`src/rtl/regfile_writeback_ctrl_if.sv`:
```
// Producer-side result handshake for the register writeback controller.
// One valid/ready pair per producer with packed rd and data slices.
interface regfile_writeback_ctrl_if #(
    parameter int NUM_SRC        = 3,
    parameter int DATA_WIDTH     = 32,
    parameter int REG_ADDR_WIDTH = 5
);
    logic [NUM_SRC-1:0]                src_valid;
    logic [NUM_SRC-1:0]                src_ready;
    logic [NUM_SRC*REG_ADDR_WIDTH-1:0] src_rd;
    logic [NUM_SRC*DATA_WIDTH-1:0]     src_data;

    modport master (
        output src_valid,
        output src_rd,
        output src_data,
        input  src_ready
    );

    modport slave (
        input  src_valid,
        input  src_rd,
        input  src_data,
        output src_ready
    );
endinterface

```
`src/rtl/regfile_writeback_ctrl.sv`:
```
// Merges producer results into the single register-table write port,
// with a pending-destination scoreboard and writeback bypass.
module regfile_writeback_ctrl #(
    parameter int NUM_SRC        = 3,
    parameter int DATA_WIDTH     = 32,
    parameter int REG_ADDR_WIDTH = 5
) (
    input  logic                      clk,
    input  logic                      reset,
    regfile_writeback_ctrl_if.slave   src,
    input  logic                      issue_valid,
    input  logic [REG_ADDR_WIDTH-1:0] issue_rd,
    input  logic [REG_ADDR_WIDTH-1:0] query_rs1,
    input  logic [REG_ADDR_WIDTH-1:0] query_rs2,
    output logic                      rs1_pending,
    output logic                      rs2_pending,
    output logic                      rs1_fwd_valid,
    output logic                      rs2_fwd_valid,
    output logic [DATA_WIDTH-1:0]     rs1_fwd_data,
    output logic [DATA_WIDTH-1:0]     rs2_fwd_data,
    output logic                      wb_en,
    output logic [REG_ADDR_WIDTH-1:0] wb_rd,
    output logic [DATA_WIDTH-1:0]     wb_data
);
    localparam int NUM_REG = 1 << REG_ADDR_WIDTH;
    localparam int PW      = (NUM_SRC > 1) ? $clog2(NUM_SRC) : 1;

    typedef logic [PW-1:0] ptr_t;
    typedef logic [PW:0]   cand_t;

    localparam cand_t NSRC = cand_t'(NUM_SRC);
    localparam ptr_t  LAST = ptr_t'(NUM_SRC - 1);

    logic [NUM_SRC-1:0]        full;
    logic [NUM_SRC-1:0]        grant;
    logic [NUM_SRC-1:0]        ready;
    logic [NUM_SRC-1:0]        accept;
    logic [REG_ADDR_WIDTH-1:0] ent_rd   [NUM_SRC];
    logic [DATA_WIDTH-1:0]     ent_data [NUM_SRC];
    logic [REG_ADDR_WIDTH-1:0] in_rd    [NUM_SRC];
    logic [DATA_WIDTH-1:0]     in_data  [NUM_SRC];

    ptr_t  ptr;
    ptr_t  gnt_idx;
    logic  gnt_any;
    cand_t cand;

    logic [NUM_REG-1:0] pending;
    logic [NUM_REG-1:0] pending_nxt;

    assign src.src_ready = ready;

    // Unpack producer slices; rd==0 results are taken but never buffered
    always_comb begin
        for (int i = 0; i < NUM_SRC; i++) begin
            in_rd[i]   = src.src_rd[i*REG_ADDR_WIDTH +: REG_ADDR_WIDTH];
            in_data[i] = src.src_data[i*DATA_WIDTH +: DATA_WIDTH];
            ready[i]   = ~reset & (~full[i] | grant[i]);
            accept[i]  = src.src_valid[i] & ready[i]
                       & (in_rd[i] != '0);
        end
    end

    // Round-robin pick: first full entry scanning from ptr upward
    always_comb begin
        grant   = '0;
        gnt_any = 1'b0;
        gnt_idx = '0;
        cand    = '0;
        for (int k = 0; k < NUM_SRC; k++) begin
            cand = cand_t'(ptr) + cand_t'(k);
            if (cand >= NSRC) cand = cand - NSRC;
            if (!gnt_any && full[cand[PW-1:0]]) begin
                gnt_any = 1'b1;
                gnt_idx = cand[PW-1:0];
            end
        end
        if (gnt_any) grant[gnt_idx] = 1'b1;
    end

    // Holding buffers: a refill on the granted port overrides the drain
    always_ff @(posedge clk or posedge reset) begin
        if (reset) begin
            full <= '0;
            for (int i = 0; i < NUM_SRC; i++) begin
                ent_rd[i]   <= '0;
                ent_data[i] <= '0;
            end
        end else begin
            for (int i = 0; i < NUM_SRC; i++) begin
                if (accept[i]) begin
                    full[i]     <= 1'b1;
                    ent_rd[i]   <= in_rd[i];
                    ent_data[i] <= in_data[i];
                end else if (grant[i]) begin
                    full[i] <= 1'b0;
                end
            end
        end
    end

    // Pointer moves just past the winner; holds when nothing is granted
    always_ff @(posedge clk or posedge reset) begin
        if (reset) begin
            ptr <= '0;
        end else if (gnt_any) begin
            ptr <= (gnt_idx == LAST) ? '0 : gnt_idx + ptr_t'(1);
        end
    end

    // Registered write port; index and data hold when idle
    always_ff @(posedge clk or posedge reset) begin
        if (reset) begin
            wb_en   <= 1'b0;
            wb_rd   <= '0;
            wb_data <= '0;
        end else begin
            wb_en <= gnt_any;
            if (gnt_any) begin
                wb_rd   <= ent_rd[gnt_idx];
                wb_data <= ent_data[gnt_idx];
            end
        end
    end

    // Scoreboard update: a same-edge issue beats the writeback clear
    always_comb begin
        pending_nxt = pending;
        if (wb_en) pending_nxt[wb_rd] = 1'b0;
        if (issue_valid && issue_rd != '0) pending_nxt[issue_rd] = 1'b1;
        pending_nxt[0] = 1'b0;
    end

    // Scoreboard state
    always_ff @(posedge clk or posedge reset) begin
        if (reset) begin
            pending <= '0;
        end else begin
            pending <= pending_nxt;
        end
    end

    assign rs1_fwd_valid = wb_en && (wb_rd == query_rs1)
                         && (query_rs1 != '0);
    assign rs2_fwd_valid = wb_en && (wb_rd == query_rs2)
                         && (query_rs2 != '0);
    assign rs1_pending   = pending[query_rs1] & ~rs1_fwd_valid;
    assign rs2_pending   = pending[query_rs2] & ~rs2_fwd_valid;
    assign rs1_fwd_data  = wb_data;
    assign rs2_fwd_data  = wb_data;
endmodule

```
`src/flat_wrapper.sv`:
```
// flat-port wrapper written by rule: the top's interface ports become plain ports
module regfile_writeback_ctrl_flat 
#(
    parameter int NUM_SRC        = 3,
    parameter int DATA_WIDTH     = 32,
    parameter int REG_ADDR_WIDTH = 5
)
  (clk, reset, issue_valid, issue_rd, query_rs1, query_rs2, rs1_pending, rs2_pending, rs1_fwd_valid, rs2_fwd_valid, rs1_fwd_data, rs2_fwd_data, wb_en, wb_rd, wb_data, src_src_valid, src_src_rd, src_src_data, src_src_ready);
  regfile_writeback_ctrl_if #(.NUM_SRC(NUM_SRC), .DATA_WIDTH(DATA_WIDTH), .REG_ADDR_WIDTH(REG_ADDR_WIDTH)) src_i ();
  input  logic clk;
  input  logic reset;
  input  logic issue_valid;
  input  logic [REG_ADDR_WIDTH-1:0] issue_rd;
  input  logic [REG_ADDR_WIDTH-1:0] query_rs1;
  input  logic [REG_ADDR_WIDTH-1:0] query_rs2;
  output logic rs1_pending;
  output logic rs2_pending;
  output logic rs1_fwd_valid;
  output logic rs2_fwd_valid;
  output logic [DATA_WIDTH-1:0] rs1_fwd_data;
  output logic [DATA_WIDTH-1:0] rs2_fwd_data;
  output logic wb_en;
  output logic [REG_ADDR_WIDTH-1:0] wb_rd;
  output logic [DATA_WIDTH-1:0] wb_data;
  input wire logic [$bits(src_i.src_valid)-1:0] src_src_valid;
  input wire logic [$bits(src_i.src_rd)-1:0] src_src_rd;
  input wire logic [$bits(src_i.src_data)-1:0] src_src_data;
  output wire logic [$bits(src_i.src_ready)-1:0] src_src_ready;
  assign src_i.src_valid = src_src_valid;
  assign src_i.src_rd = src_src_rd;
  assign src_i.src_data = src_src_data;
  assign src_src_ready = src_i.src_ready;
  regfile_writeback_ctrl #(.NUM_SRC(NUM_SRC), .DATA_WIDTH(DATA_WIDTH), .REG_ADDR_WIDTH(REG_ADDR_WIDTH)) u_core (.clk(clk), .reset(reset), .src(src_i), .issue_valid(issue_valid), .issue_rd(issue_rd), .query_rs1(query_rs1), .query_rs2(query_rs2), .rs1_pending(rs1_pending), .rs2_pending(rs2_pending), .rs1_fwd_valid(rs1_fwd_valid), .rs2_fwd_valid(rs2_fwd_valid), .rs1_fwd_data(rs1_fwd_data), .rs2_fwd_data(rs2_fwd_data), .wb_en(wb_en), .wb_rd(wb_rd), .wb_data(wb_data));
endmodule
```
`config.mk`:
```
export PLATFORM = ihp-sg13g2
export DESIGN_NAME = regfile_writeback_ctrl_flat
export DESIGN_NICKNAME = d
export VERILOG_FILES = /design/src/rtl/regfile_writeback_ctrl_if.sv /design/src/rtl/regfile_writeback_ctrl.sv /design/src/flat_wrapper.sv
export SDC_FILE = /design/constraint.sdc
export NUM_CORES = 1
export LEC_CHECK = 0
export ABC_CLOCK_PERIOD_IN_PS = 3940
export BUFFER_PORTS_ARGS = -buffer_cell sg13g2_buf_2
export CAP_MARGIN = 10
export CORE_MARGIN = 18
export CORE_UTILIZATION = 45
export CTS_CLUSTER_DIAMETER = 120
export DETAILED_ROUTE_END_ITERATION = 8
export HOLD_SLACK_MARGIN = 0.12
export PLACE_DENSITY = 0.74
export SLEW_MARGIN = 15
export SYNTH_ARGS = -nofsm -noshare
export SYNTH_HDL_FRONTEND = slang
export SYNTH_SLANG_ARGS = --single-unit
```
`constraint.sdc`:
```
create_clock -name clk -period 3.94 [get_ports clk]
set_clock_uncertainty 0.15 [all_clocks]
set_input_delay 0 -clock clk [delete_from_list [all_inputs] [get_ports clk]]
set_output_delay 0 -clock clk [all_outputs]
set_load 0.03 [all_outputs]
```
`ihp-sg13g2_excerpts/config.mk`:
```
# From ihp-sg13g2/config.mk (excerpt)
# The design's config.mk overrides what is set with ?=.
export DONT_USE_CELLS += \
sg13g2_lgcp_1 \
sg13g2_sighold \
sg13g2_slgcp_1 \
sg13g2_dfrbp_2
export IO_PLACER_V ?= Metal2
export IO_PLACER_H ?= Metal3
export MIN_ROUTING_LAYER    ?= Metal2
export MAX_ROUTING_LAYER    ?= Metal5
```
`ihp-sg13g2_excerpts/tech.lef`:
```
# From ihp-sg13g2/lef/sg13g2_tech.lef (excerpt)
LAYER Metal1
  TYPE ROUTING ;
  DIRECTION HORIZONTAL ;
  PITCH 0.42 ;
  WIDTH 0.16 ;
END Metal1
LAYER Metal2
  TYPE ROUTING ;
  DIRECTION VERTICAL ;
  PITCH 0.48 ;
  WIDTH 0.20 ;
END Metal2
LAYER Metal3
  TYPE ROUTING ;
  DIRECTION HORIZONTAL ;
  PITCH 0.42 ;
  WIDTH 0.20 ;
END Metal3
LAYER Metal4
  TYPE ROUTING ;
  DIRECTION VERTICAL ;
  PITCH 0.48 ;
  WIDTH 0.20 ;
END Metal4
LAYER Metal5
  TYPE ROUTING ;
  DIRECTION HORIZONTAL ;
  PITCH 0.42 ;
  WIDTH 0.20 ;
END Metal5
# From ihp-sg13g2/lef/sg13g2_stdcell.lef (excerpt)
SITE CoreSite
  CLASS CORE ;
  SIZE 0.48 BY 3.78 ;
END CoreSite
```
`ihp-sg13g2_excerpts/setRC.tcl`:
```
# From ihp-sg13g2/setRC.tcl (excerpt)
# Resistance in kohm and capacitance in pF, per um of wire. Final timing uses extracted values instead.
set_layer_rc -layer Metal2 -resistance 2.53519E-03 -capacitance 1.69121E-04
set_layer_rc -layer Metal3 -resistance 1.54329E-03 -capacitance 1.82832E-04
set_layer_rc -layer Metal4 -resistance 6.31424E-04 -capacitance 1.66454E-04
set_layer_rc -layer Metal5 -resistance 6.84051E-04 -capacitance 8.57431E-05
set_wire_rc -signal -resistance 2.07259E-03 -capacitance 1.73072E-04
set_wire_rc -clock -resistance 2.48603E-03 -capacitance 1.44812E-04
```
`ihp-sg13g2_excerpts/cells.lib`:
```
/* An excerpt, not the whole library; the values are those that the flow read. Cells: for some kinds
   of gate, the type with the most instances after synthesis of the first run. It also covers part
   of the worst setup path after layout of the first run. Delay tables are given for some arcs of
   that path, cut to the rows and columns near its slews and loads. Of an arc's conditions, only
   those that set its delay on the path are kept. Other cells, attributes and tables are omitted. */
/* ihp-sg13g2/lib/sg13g2_stdcell_typ_1p20V_25C.lib */
library (sg13g2_stdcell_typ_1p20V_25C) {
  delay_model : table_lookup;
  capacitive_load_unit (1,pf);
  leakage_power_unit : "1pW";
  time_unit : "1ns";
  voltage_unit : "1V";
  input_threshold_pct_fall : 50;
  input_threshold_pct_rise : 50;
  nom_temperature : 25;
  nom_voltage : 1.2;
  output_threshold_pct_fall : 50;
  output_threshold_pct_rise : 50;
  slew_lower_threshold_pct_fall : 20;
  slew_lower_threshold_pct_rise : 20;
  slew_upper_threshold_pct_fall : 80;
  slew_upper_threshold_pct_rise : 80;
  operating_conditions (sg13g2_stdcell_typ_1p20V_25C) {
    process : 1;
    temperature : 25;
    voltage : 1.2;
  }
  lu_table_template (TIMING_DELAY_7x7ds1) {
    variable_1 : input_net_transition;
    variable_2 : total_output_net_capacitance;
  }
  cell (sg13g2_a221oi_1) {
    area : 14.5152;
    pin (Y) {
      direction : "output";
      function : "!((A1*A2)+(B1*B2)+C1)";
      timing () {
        related_pin : "B1";
        timing_sense : negative_unate;
        timing_type : combinational;
        when : "(A1 * !A2 * B2 * !C1)";
        cell_rise (TIMING_DELAY_7x7ds1) {
          index_1 ("0.0186, 0.0966");
          index_2 ("0.0234, 0.039, 0.0648");
          values ( \
            "0.296232, 0.433787, 0.660945", \
            "0.32595, 0.464102, 0.691878" \
          );
        }
      }
    }
    pin (A1) {
      direction : "input";
      capacitance : 0.00296655;
    }
    pin (A2) {
      direction : "input";
      capacitance : 0.00300247;
    }
    pin (B1) {
      direction : "input";
      capacitance : 0.00292453;
    }
    pin (B2) {
      direction : "input";
      capacitance : 0.00302059;
    }
    pin (C1) {
      direction : "input";
      capacitance : 0.0028559;
    }
  }
  cell (sg13g2_buf_1) {
    area : 7.2576;
    cell_leakage_power : 110.317;
    pin (X) {
      direction : "output";
      function : "A";
      timing () {
        related_pin : "A";
        timing_sense : positive_unate;
        timing_type : combinational;
        cell_rise (TIMING_DELAY_7x7ds1) {
          index_1 ("0.0186, 0.0966, 0.174, 0.3294");
          index_2 ("0.0234, 0.039, 0.0648, 0.108");
          values ( \
            "0.115315, 0.158891, 0.230819, 0.350969", \
            "0.149228, 0.192875, 0.26469, 0.385024", \
            "0.170779, 0.214343, 0.286279, 0.406452", \
            "0.202704, 0.246186, 0.317797, 0.437829" \
          );
        }
      }
    }
    pin (A) {
      direction : "input";
      capacitance : 0.00226339;
    }
  }
  cell (sg13g2_dfrbpq_1) {
    area : 48.9888;
    cell_leakage_power : 510.516;
    pin (Q) {
      direction : "output";
      function : "IQ";
      timing () {
        related_pin : "CLK";
        timing_sense : non_unate;
        timing_type : rising_edge;
        cell_fall (TIMING_DELAY_7x7ds1) {
          index_1 ("0.0186, 0.0966");
          index_2 ("0.001, 0.0234");
          values ( \
            "0.154285, 0.209118", \
            "0.191894, 0.246853" \
          );
        }
      }
    }
    pin (CLK) {
      direction : "input";
      capacitance : 0.00276968;
    }
    pin (D) {
      direction : "input";
      capacitance : 0.00141962;
    }
    pin (RESET_B) {
      direction : "input";
      capacitance : 0.00508666;
    }
    ff (IQ,IQN) {
      clear : "RESET_B'";
      clocked_on : "CLK";
      next_state : "D";
    }
  }
  cell (sg13g2_inv_1) {
    area : 5.4432;
    cell_leakage_power : 63.0032;
    pin (Y) {
      direction : "output";
      function : "!(A)";
    }
    pin (A) {
      direction : "input";
      capacitance : 0.00286745;
    }
  }
  cell (sg13g2_mux2_1) {
    area : 18.144;
    cell_leakage_power : 246.339;
    pin (X) {
      direction : "output";
      function : "(!S*A0)+(S*A1)";
      timing () {
        related_pin : "S";
        timing_sense : negative_unate;
        timing_type : combinational;
        when : "(A0 * !A1)";
        cell_fall (TIMING_DELAY_7x7ds1) {
          index_1 ("0.0966, 0.174, 0.3294");
          index_2 ("0.001, 0.0234, 0.039");
          values ( \
            "0.171992, 0.237997, 0.274246", \
            "0.193266, 0.259153, 0.295551", \
            "0.223782, 0.289763, 0.326061" \
          );
        }
      }
    }
    pin (A0) {
      direction : "input";
      capacitance : 0.00278055;
    }
    pin (A1) {
      direction : "input";
      capacitance : 0.00288461;
    }
    pin (S) {
      direction : "input";
      capacitance : 0.00505031;
    }
  }
  cell (sg13g2_nor2_2) {
    area : 10.8864;
    pin (Y) {
      direction : "output";
      function : "!(A+B)";
      timing () {
        related_pin : "A";
        timing_sense : negative_unate;
        timing_type : combinational;
        cell_rise (TIMING_DELAY_7x7ds1) {
          index_1 ("0.174, 0.3294, 0.6408");
          index_2 ("0.0234, 0.039");
          values ( \
            "0.16073, 0.209575", \
            "0.198483, 0.254663", \
            "0.253653, 0.325128" \
          );
        }
      }
    }
    pin (A) {
      direction : "input";
      capacitance : 0.00580332;
    }
    pin (B) {
      direction : "input";
      capacitance : 0.00560432;
    }
  }
  cell (sg13g2_o21ai_1) {
    area : 9.072;
    cell_leakage_power : 126.64;
    pin (Y) {
      direction : "output";
      function : "!((A1+A2)*B1)";
      timing () {
        related_pin : "A2";
        timing_sense : negative_unate;
        timing_type : combinational;
        cell_fall (TIMING_DELAY_7x7ds1) {
          index_1 ("0.3294, 0.6408");
          index_2 ("0.001, 0.0234");
          values ( \
            "0.0903018, 0.244209", \
            "0.105905, 0.314431" \
          );
        }
      }
    }
    pin (A1) {
      direction : "input";
      capacitance : 0.00337155;
    }
    pin (A2) {
      direction : "input";
      capacitance : 0.0033406;
    }
    pin (B1) {
      direction : "input";
      capacitance : 0.00320963;
    }
  }
}
```
* Cells and area after synthesis of the first run, for the excerpt's cell types
** Instances and area
- dfrbpq_1 :: number 185, area of all instances 9062.9 um2
- mux2_1 :: number 150, area of all instances 2721.6 um2
- buf_1 :: number 96, area of all instances 696.7 um2
- inv_1 :: number 85, area of all instances 462.7 um2
- o21ai_1 :: number 78, area of all instances 707.6 um2
- a221oi_1 :: number 44, area of all instances 638.7 um2
- nor2_2 :: number 1, area of all instances 10.9 um2
- other types (24) :: number 180, area of all instances 2202.6 um2
- total :: number 819, area of all instances 16503.7 um2

* Cell delays on the worst setup path of the routed design of the first run
Extracted parasitics: loads include the wires, and delays are computed at the effective capacitance, not at the whole load.
** Launch
- Path kind :: register to register
- Clock arrival at the launching flip-flop :: 0.3613 ns
** Arcs
- dfrbpq_1 :: pins CLK to Q, edge in and out rise to fall, input wire delay 0.0000 ns, input slew 0.0289 ns, fanout 2, output load 0.0069 pF, arc delay 0.1736 ns, output arrival 0.5348 ns
- buf_1 :: pins A to X, edge in and out fall to fall, input wire delay 0.0000 ns, input slew 0.0302 ns, fanout 8, output load 0.0346 pF, arc delay 0.1378 ns, output arrival 0.6726 ns
- a21o_1 :: pins B1 to X, edge in and out fall to fall, input wire delay 0.0003 ns, input slew 0.1126 ns, fanout 1, output load 0.0042 pF, arc delay 0.1367 ns, output arrival 0.8097 ns
- a221oi_1 :: pins B1 to Y, edge in and out fall to rise, input wire delay 0.0000 ns, input slew 0.0317 ns, fanout 8, output load 0.0320 pF, arc delay 0.3774 ns, output arrival 1.1872 ns
- o21ai_1 :: pins A2 to Y, edge in and out rise to fall, input wire delay 0.0001 ns, input slew 0.4494 ns, fanout 3, output load 0.0196 pF, arc delay 0.2415 ns, output arrival 1.4287 ns
- nor2_2 :: pins A to Y, edge in and out fall to rise, input wire delay 0.0003 ns, input slew 0.1889 ns, fanout 5, output load 0.0250 pF, arc delay 0.1693 ns, output arrival 1.5983 ns
- buf_1 :: pins A to X, edge in and out rise to rise, input wire delay 0.0002 ns, input slew 0.1312 ns, fanout 6, output load 0.0405 pF, arc delay 0.2061 ns, output arrival 1.8047 ns
- buf_1 :: pins A to X, edge in and out rise to rise, input wire delay 0.0008 ns, input slew 0.1704 ns, fanout 8, output load 0.0526 pF, arc delay 0.2509 ns, output arrival 2.0563 ns
- buf_1 :: pins A to X, edge in and out rise to rise, input wire delay 0.0004 ns, input slew 0.2187 ns, fanout 8, output load 0.0517 pF, arc delay 0.2580 ns, output arrival 2.3147 ns
- mux2_1 :: pins S to X, edge in and out rise to fall, input wire delay 0.0006 ns, input slew 0.2156 ns, fanout 1, output load 0.0051 pF, arc delay 0.2136 ns, output arrival 2.5289 ns
** End of the path
- Arrival :: 2.5290 ns
- Required time :: 4.0441 ns
- Setup slack :: 1.5152 ns

==> results.sh, run 1 <==
export IMPL_run_status="complete, but fails checks"
export IMPL_violated_checks="max-fanout violations"
export IMPL_yosys_cell_types_count=31
export IMPL_n_tap_cell=0
export IMPL_layout_drive_gt1_share=0.2133
export IMPL_grt_use_total=0.1034
export IMPL_clock_power_share=0.203
export IMPL_route_detailed_wl_per_inst_um=31.98
export IMPL_numClockSinks=185
export IMPL_metal3RoutedLength_um=18250
export IMPL_worstMarginPinSlew_ns=0.4494
export IMPL_synth_area_mm2=0.01650
export IMPL_synthCells=819
export IMPL_route_antenna_remaining_nets=0
export IMPL_antenna_found_initial=0
export IMPL_total_power_mw=8.915
export IMPL_timing_slew_headroom=0.8208
export IMPL_power_share_sequential=0.456
export IMPL_gp_congestion=0.5971
export IMPL_final_instance_count_excl_fill=1364
export IMPL_vias_per_cell=6.060
export IMPL_metal4_length_um=2291
export IMPL_design_die_area_mm2=0.05176
export IMPL_whs_ns=0.1521
export IMPL_clock_tree_from_tritoncts="built"
export IMPL_crit_fanout=8
export IMPL_synth_ff_latch_count=185
export IMPL_cts_htree_levels=5
export IMPL_final_nets=1491
export IMPL_slew_violations=0
export IMPL_synth_yosys_warnings=1
export IMPL_clock_tree_root_cell="buf_8"
export IMPL_stdcell_area_mm2=0.02448
export IMPL_post_synth_main_area_contributors="dfrbpq_1 (55%), mux2_1 (16%), o21ai_1 (4.3%)"
export IMPL_post_dp_cell_area_mm2=0.01817
export IMPL_diodes=0
export IMPL_drc=0
export IMPL_yosys_area_top_type="dfrbpq_1"
export IMPL_die_h_um=227.5
export IMPL_critical_path_at_ns=2.53
export IMPL_area_growth_syn_to_layout_pct=48.31
export IMPL_timing_fmax_ghz=0.4124
export IMPL_grt_overflow=0
export IMPL_top_level_ports=241
export IMPL_crit_path_end_kind="flip-flop"
export IMPL_syn_nets=951
export IMPL_vdd_ir_max_mv=7.522
export IMPL_criticalPathCategory="reg -> reg"
export IMPL_grt_pass1_wl_um=61060
export IMPL_fp_row_count=50
export IMPL_dp_hpwl_um=27470
export IMPL_maxCapViolCount=0
export IMPL_switching_share=0.2839
export IMPL_drv_fanout=1
export IMPL_timing_final_hold_violations=0
export IMPL_power_density_cell_area_mw_per_mm2=364.2
export IMPL_final_setup_viol_count=0
export IMPL_rsz0062_at_grt="no"
export IMPL_numPortBuffers=240
export IMPL_timing_critical_path_from_type="flip-flop"
export IMPL_setup_bufs_post_cts=0
export IMPL_via_count_of_the_first_global_routing_pass=8067
export IMPL_worst_skew_pair_late_latency_ns=0.37
export IMPL_comb_power_share=0.341
export IMPL_routedLengthmetal2_um=23060
export IMPL_yosysSeqAreaShare=0.5491
export IMPL_die_w_um=227.5
export IMPL_yosys_area_top_type_share=0.5491
export IMPL_net_switching_power_mw=2.531
export IMPL_cts_clk_slew_worst_paths_ns=0.03
export IMPL_power_internal_mw=6.383
export IMPL_cts_resized=0
export IMPL_postRouteWirelength_um=43620
export IMPL_drt_iter0_markers=652
export IMPL_post_route_min_period_ns=2.425
export IMPL_core_area_mm2=0.03611
export IMPL_tns_ns=0
export IMPL_firstDrtPassIters=5
export IMPL_cts_path_max_buffers=3
export IMPL_dpl_cells=1016
export IMPL_hold_class="in -> reg"
export IMPL_finalCritPeriodShare=0.6154
export IMPL_grt_start_max_net_pins=17
export IMPL_crit_required_ns=4.04
export IMPL_static_leakage_power_nw=1005
export IMPL_via_count=8266
export IMPL_cts_buffers_inserted=49
export IMPL_initial_core_util=0.4571
export IMPL_postSynthAreaPerCell_um2=20.15
export IMPL_cts_hold_repair_buffers=215
[path summary, 6_finish.rpt]
kind / start / slack, ns / end / cells after the start
max: u_core.full[0] / 1.52 / u_core.ent_data[43] / 9
min: issue_rd[3] / 0.15 / u_core.pending[17] / 5
max reg2reg: u_core.full[0] / 1.52 / u_core.ent_data[43] / 9
min reg2reg: u_core.ent_data[45] / 0.16 / u_core.rs1_fwd_data[13] / 2
max in group asynchronous: reset / 2.18 / u_core.pending[7] / 8
min in group asynchronous: reset / 0.26 / u_core.rs1_fwd_data[11] / 3
[Yosys cell counts, drive strengths merged]
cell    number
nand3        8
and3         1
nand4        3
nor2         9
or3          1
o21ai       78
xnor2        2
inv         85
nor3         4
nand2b      15
mux2       150
xor2         6
a21oi        5
or2          7
nor4         2
a21o         4
dfrbpq     185
nor2b       49
buf        119
nand2       18
a22oi        2
a221oi      44
nand3b       3
or4          2
and2         5
mux4        12
[per-stage QoR]
stage / utilization / setup slack [ns]
after floorplan: - / 0.1133
after global placement: 0.5031 / 1.753
after detailed placement: 0.5031 / 1.550
after CTS: 0.6431 / 1.555
after global routing: 0.6779 / 1.381
final: 0.6779 / 1.515
[cell usage in the layout, fill, tap and decap left out, types with 2 or more instances in the layout]
master / instances
or2_1: 7
nor2_1: 8
a21oi_1: 5
and2_1: 5
buf_16: 16
buf_2: 240
or4_1: 2
inv_1: 92
a22oi_1: 2
nand4_1: 3
buf_8: 33
nand2b_1: 15
mux2_1: 150
a221oi_1: 44
nand2_1: 18
nor3_1: 3
dfrbpq_1: 185
buf_1: 76
o21ai_1: 78
nand3_1: 8
mux4_1: 12
nor2b_1: 49
nor4_1: 2
xor2_1: 6
dlygate4sd3_1: 292
nand3b_1: 3
xnor2_1: 2
a21o_1: 4
[state kept, by name, summed over array words and instances (netlist names)]
signal               cells
u_core.wb_rd             5
u_core.ptr               2
u_core.pending          31
u_core.ent_data         96
u_core.rs1_fwd_data     32
u_core.wb_en             1
u_core.ent_rd           15
u_core.full              3
[cell type report]
type | instances | area (µm²)
timing repair buffer | 608 | 7497
sequential | 185 | 9063
fill | 1483 | 11630
multi-input combinational | 430 | 5911
clock buffer | 49 | 1504
clock inverter | 7 | 38.10
inverter | 85 | 462.7
[cell families after synthesis]
family                 synth area share
AO/OA/AOI/OAI                   0.08872
buffers and inverters           0.09268
AND/OR/NAND/NOR                 0.06981
XOR/XNOR                       0.007036
multiplexers                     0.1926
flip-flops                       0.5491
[routing by layer]
layer   GRT usage  vias to the layer above  part of all wire
Metal1          -                     4014                 -
Metal2     0.2650                     3920              0.53
Metal3     0.1576                      328              0.42
Metal4   0.002712                        4             0.053
Metal5          0                        -           0.00034
[power by group through the flow]
stage          clock network [mW]  registers, mW  logic, mW
2_1_floorplan                   0           4.10       1.84
3_3_place_gp                    0           4.04       2.53
3_5_place_dp                    0           4.06       2.58
4_1_cts                      1.81           4.05       2.84
5_1_grt                      1.90           4.14       3.24
6_report                     1.81           4.07       3.04
[worst max-delay path: stages (launching register included)]
cell and delay (ns):
dfrbpq_1 0.17, buf_1 0.14, a21o_1 0.14, a221oi_1 0.38, o21ai_1 0.24, nor2_2 0.17
buf_1 0.21, buf_1 0.25, buf_1 0.26, mux2_1 0.21
(Power assumes the default switching activity.)
==> inputs of run 2 (changes only) <==
Settings changed: ABC_AREA set to 1, ABC_CLOCK_PERIOD_IN_PS 3940 to 2300, PLACE_DENSITY 0.74 to 0.7.
Clock period 3.94 ns to 2.3 ns, I/O delays scaled along.
==> results.sh, run 2 <==
export IMPL_run_status="complete, but fails checks"
export IMPL_violated_checks="max-fanout violations"
export IMPL_yosys_area_top_type_share=0.5292
export IMPL_final_setup_viol_count=0
export IMPL_numPortBuffers=240
export IMPL_criticalPathCategory="reg -> reg"
export IMPL_post_dp_cell_area_mm2=0.01899
export IMPL_critical_path_top_delay_family="buffers and inverters"
export IMPL_firstDrtPassIters=5
export IMPL_yosysMostFrequentCell="nand2_1"
export IMPL_drc=0
export IMPL_cts_buffers_inserted=49
export IMPL_drt_iter0_markers=996
export IMPL_grt_start_max_net_pins=17
export IMPL_static_leakage_power_nw=1001
export IMPL_yosysSeqAreaShare=0.5292
export IMPL_timing_critical_path_cells="xor2_1 -> nor2b_2 -> a21oi_1 -> nor2b_2 -> nand2_2 -> nand2_2 -> buf_1 -> buf_1 -> nand4_1 -> dlygate4sd3_1 -> nand2_1"
export IMPL_tns_ns=0
export IMPL_total_power_mw=16.51
export IMPL_syn_nets=1308
export IMPL_die_w_um=231.1
export IMPL_vdd_ir_max_mv=11.91
export IMPL_grt_use_total=0.1217
export IMPL_hold_class="reg -> reg"
export IMPL_critical_path_max_stage_delay_ns=0.42
export IMPL_fp_row_count=51
export IMPL_grt_pass1_wl_um=75610
export IMPL_mostFrequentLayoutCells="dlygate4sd3_1 (307), buf_2 (253), nand2_1 (218)"
export IMPL_antenna_found_initial=0
export IMPL_core_area_mm2=0.03748
export IMPL_finalCritPeriodShare=0.9662
export IMPL_crit_required_ns=2.41
export IMPL_top_level_ports=241
export IMPL_grt_overflow=0
export IMPL_synth_comb_area_leader="simple AND/OR/NAND/NOR gates"
export IMPL_final_core_util=0.6844
export IMPL_crit_buf_inv=3
export IMPL_vias_per_cell=6.082
export IMPL_critical_path_slowest_cell="dlygate4sd3_1"
export IMPL_most_frequent_standard_cell_in_the_layout_excluding_fill_and_tap_cells="dlygate4sd3_1"
export IMPL_synth_area_mm2=0.01713
export IMPL_largest_register_by_flop_count="u_core.ent_data"
export IMPL_synth_compound_gate_area_share=0.1398
export IMPL_initial_core_util=0.4570
export IMPL_route_antenna_remaining_nets=0
export IMPL_n_tap_cell=0
export IMPL_gp_congestion=0.5830
export IMPL_dp_hpwl_um=32690
export IMPL_crit_fanout=8
export IMPL_timing_slew_headroom=0.8190
export IMPL_power_density_cell_area_mw_per_mm2=643.8
export IMPL_via_count=10770
export IMPL_slew_violations=0
export IMPL_synth_commonest_cells="nand2_1 (219), dfrbpq_1 (185), o21ai_1 (183)"
export IMPL_synth_ff_latch_count=185
export IMPL_cts_clk_slew_worst_paths_ns=0.03
export IMPL_clock_tree_root_cell="buf_8"
export IMPL_critical_path_at_ns=2.33
export IMPL_postRouteWirelength_um=50930
export IMPL_die_h_um=231.1
export IMPL_clock_tree_from_tritoncts="built"
export IMPL_route_detailed_wl_per_inst_um=28.77
export IMPL_postSynthAreaPerCell_um2=14.56
export IMPL_drv_fanout=1
export IMPL_area_growth_syn_to_layout_pct=49.77
export IMPL_synthCells=1176
export IMPL_post_synth_mux_area_share=0
export IMPL_yosys_cell_types_count=26
export IMPL_crit_path_end_kind="flip-flop"
export IMPL_synth_simple_gate_area_share=0.2173
export IMPL_post_route_min_period_ns=2.222
export IMPL_diodes=0
export IMPL_timing_critical_path_from_type="flip-flop"
export IMPL_synth_flop_cell="dfrbpq_1"
export IMPL_numClockSinks=185
export IMPL_post_synth_main_area_contributors="dfrbpq_1 (53%), o21ai_1 (9.7%), nand2_1 (9.3%)"
export IMPL_design_die_area_mm2=0.05340
export IMPL_maxCapViolCount=0
export IMPL_timing_final_hold_violations=0
export IMPL_final_nets=1897
export IMPL_via_count_of_the_first_global_routing_pass=10490
export IMPL_timing_fmax_ghz=0.4500
export IMPL_largest_register_ff_count=96
export IMPL_yosys_area_top_type="dfrbpq_1"
export IMPL_worst_skew_pair_late_latency_ns=0.38
export IMPL_layout_drive_gt1_share=0.1785
export IMPL_num_fill_cells=1660
export IMPL_worstMarginPinSlew_ns=0.4537
export IMPL_stdcell_area_mm2=0.02565
export IMPL_cts_path_max_buffers=3
export IMPL_cts_htree_levels=5
export IMPL_synth_yosys_warnings=1
export IMPL_synth_xor_area_frac=0.003390
## run 2: report_power, final
part | switching (mW) | internal [mW] | total, mW
sequential | 0.704 | 6.57 | 7.27
combinational | 3.79 | 2.36 | 6.14
clock | 1.03 | 2.07 | 3.10
total | 5.51 | 11.0 | 16.5
## run 2: cell type report
type,count,area [µm²],area share
multi-input cells,727,6182,0.2410
flip-flops and latches,185,9063,0.3533
inverters,124,676.8,0.02638
clock inverters,7,38.10,0.001485
clock buffers,49,1504,0.05864
repair buffers,678,8187,0.3192
## run 2: kinds of logic (layout without fill, tap and decap cells)
group | after synthesis | after routing
simple gates | 461 | 461
flops | 185 | 185
xor+xnor | 4 | 4
compound gates | 262 | 262
buf+inv | 264 | 858
## run 2: routing by layer
metal | global-route usage | wire (µm)
Metal5 | 0 | 33
Metal3 | 0.1708 | 19980
Metal4 | 0.01816 | 4950
Metal2 | 0.3162 | 25970
## run 2: final timing paths
check	from	to	slack, ns	cells after the start
max	u_core.ptr[0]	u_core.ent_data[77]	0.08	11
min	u_core.ent_rd[14]	u_core.ent_rd[14]	0.14	2
max reg2reg	u_core.ptr[0]	u_core.ent_data[77]	0.08	11
min reg2reg	u_core.ent_rd[14]	u_core.ent_rd[14]	0.14	2
max in group asynchronous	reset	u_core.ent_data[46]	0.92	7
min in group asynchronous	reset	u_core.ent_data[20]	0.33	4
## run 2: timing repair
item / 4_1_cts / 5_1_grt
gates resized for setup: 0 / 10
setup buffers: 0 / 10
endpoints found under the setup margin: 0 / 61
hold buffers: 292 / 15
hold endpoints to repair: 185 / 82
## run 2: through the flow
stage                     worst slack (ns)  cells  hold WS [ns]
final                              0.07768   1770        0.1390
after global routing              -0.02101   1770        0.1405
after CTS                          0.04470   1745       -0.2693
after detailed placement            0.3384   1397       0.02909
after global placement              0.4446   1397       0.02599
after floorplan                     0.1663   1176       -0.1020
## run 2: worst reg2reg max path, stage by stage (launching register included)
cell and delay [ns]:
dfrbpq_1 0.25, xor2_1 0.24, nor2b_2 0.08, a21oi_1 0.10, nor2b_2 0.18, nand2_2 0.11, nand2_2 0.06, buf_1 0.16
buf_1 0.20, nand4_1 0.12, dlygate4sd3_1 0.42, nand2_1 0.04
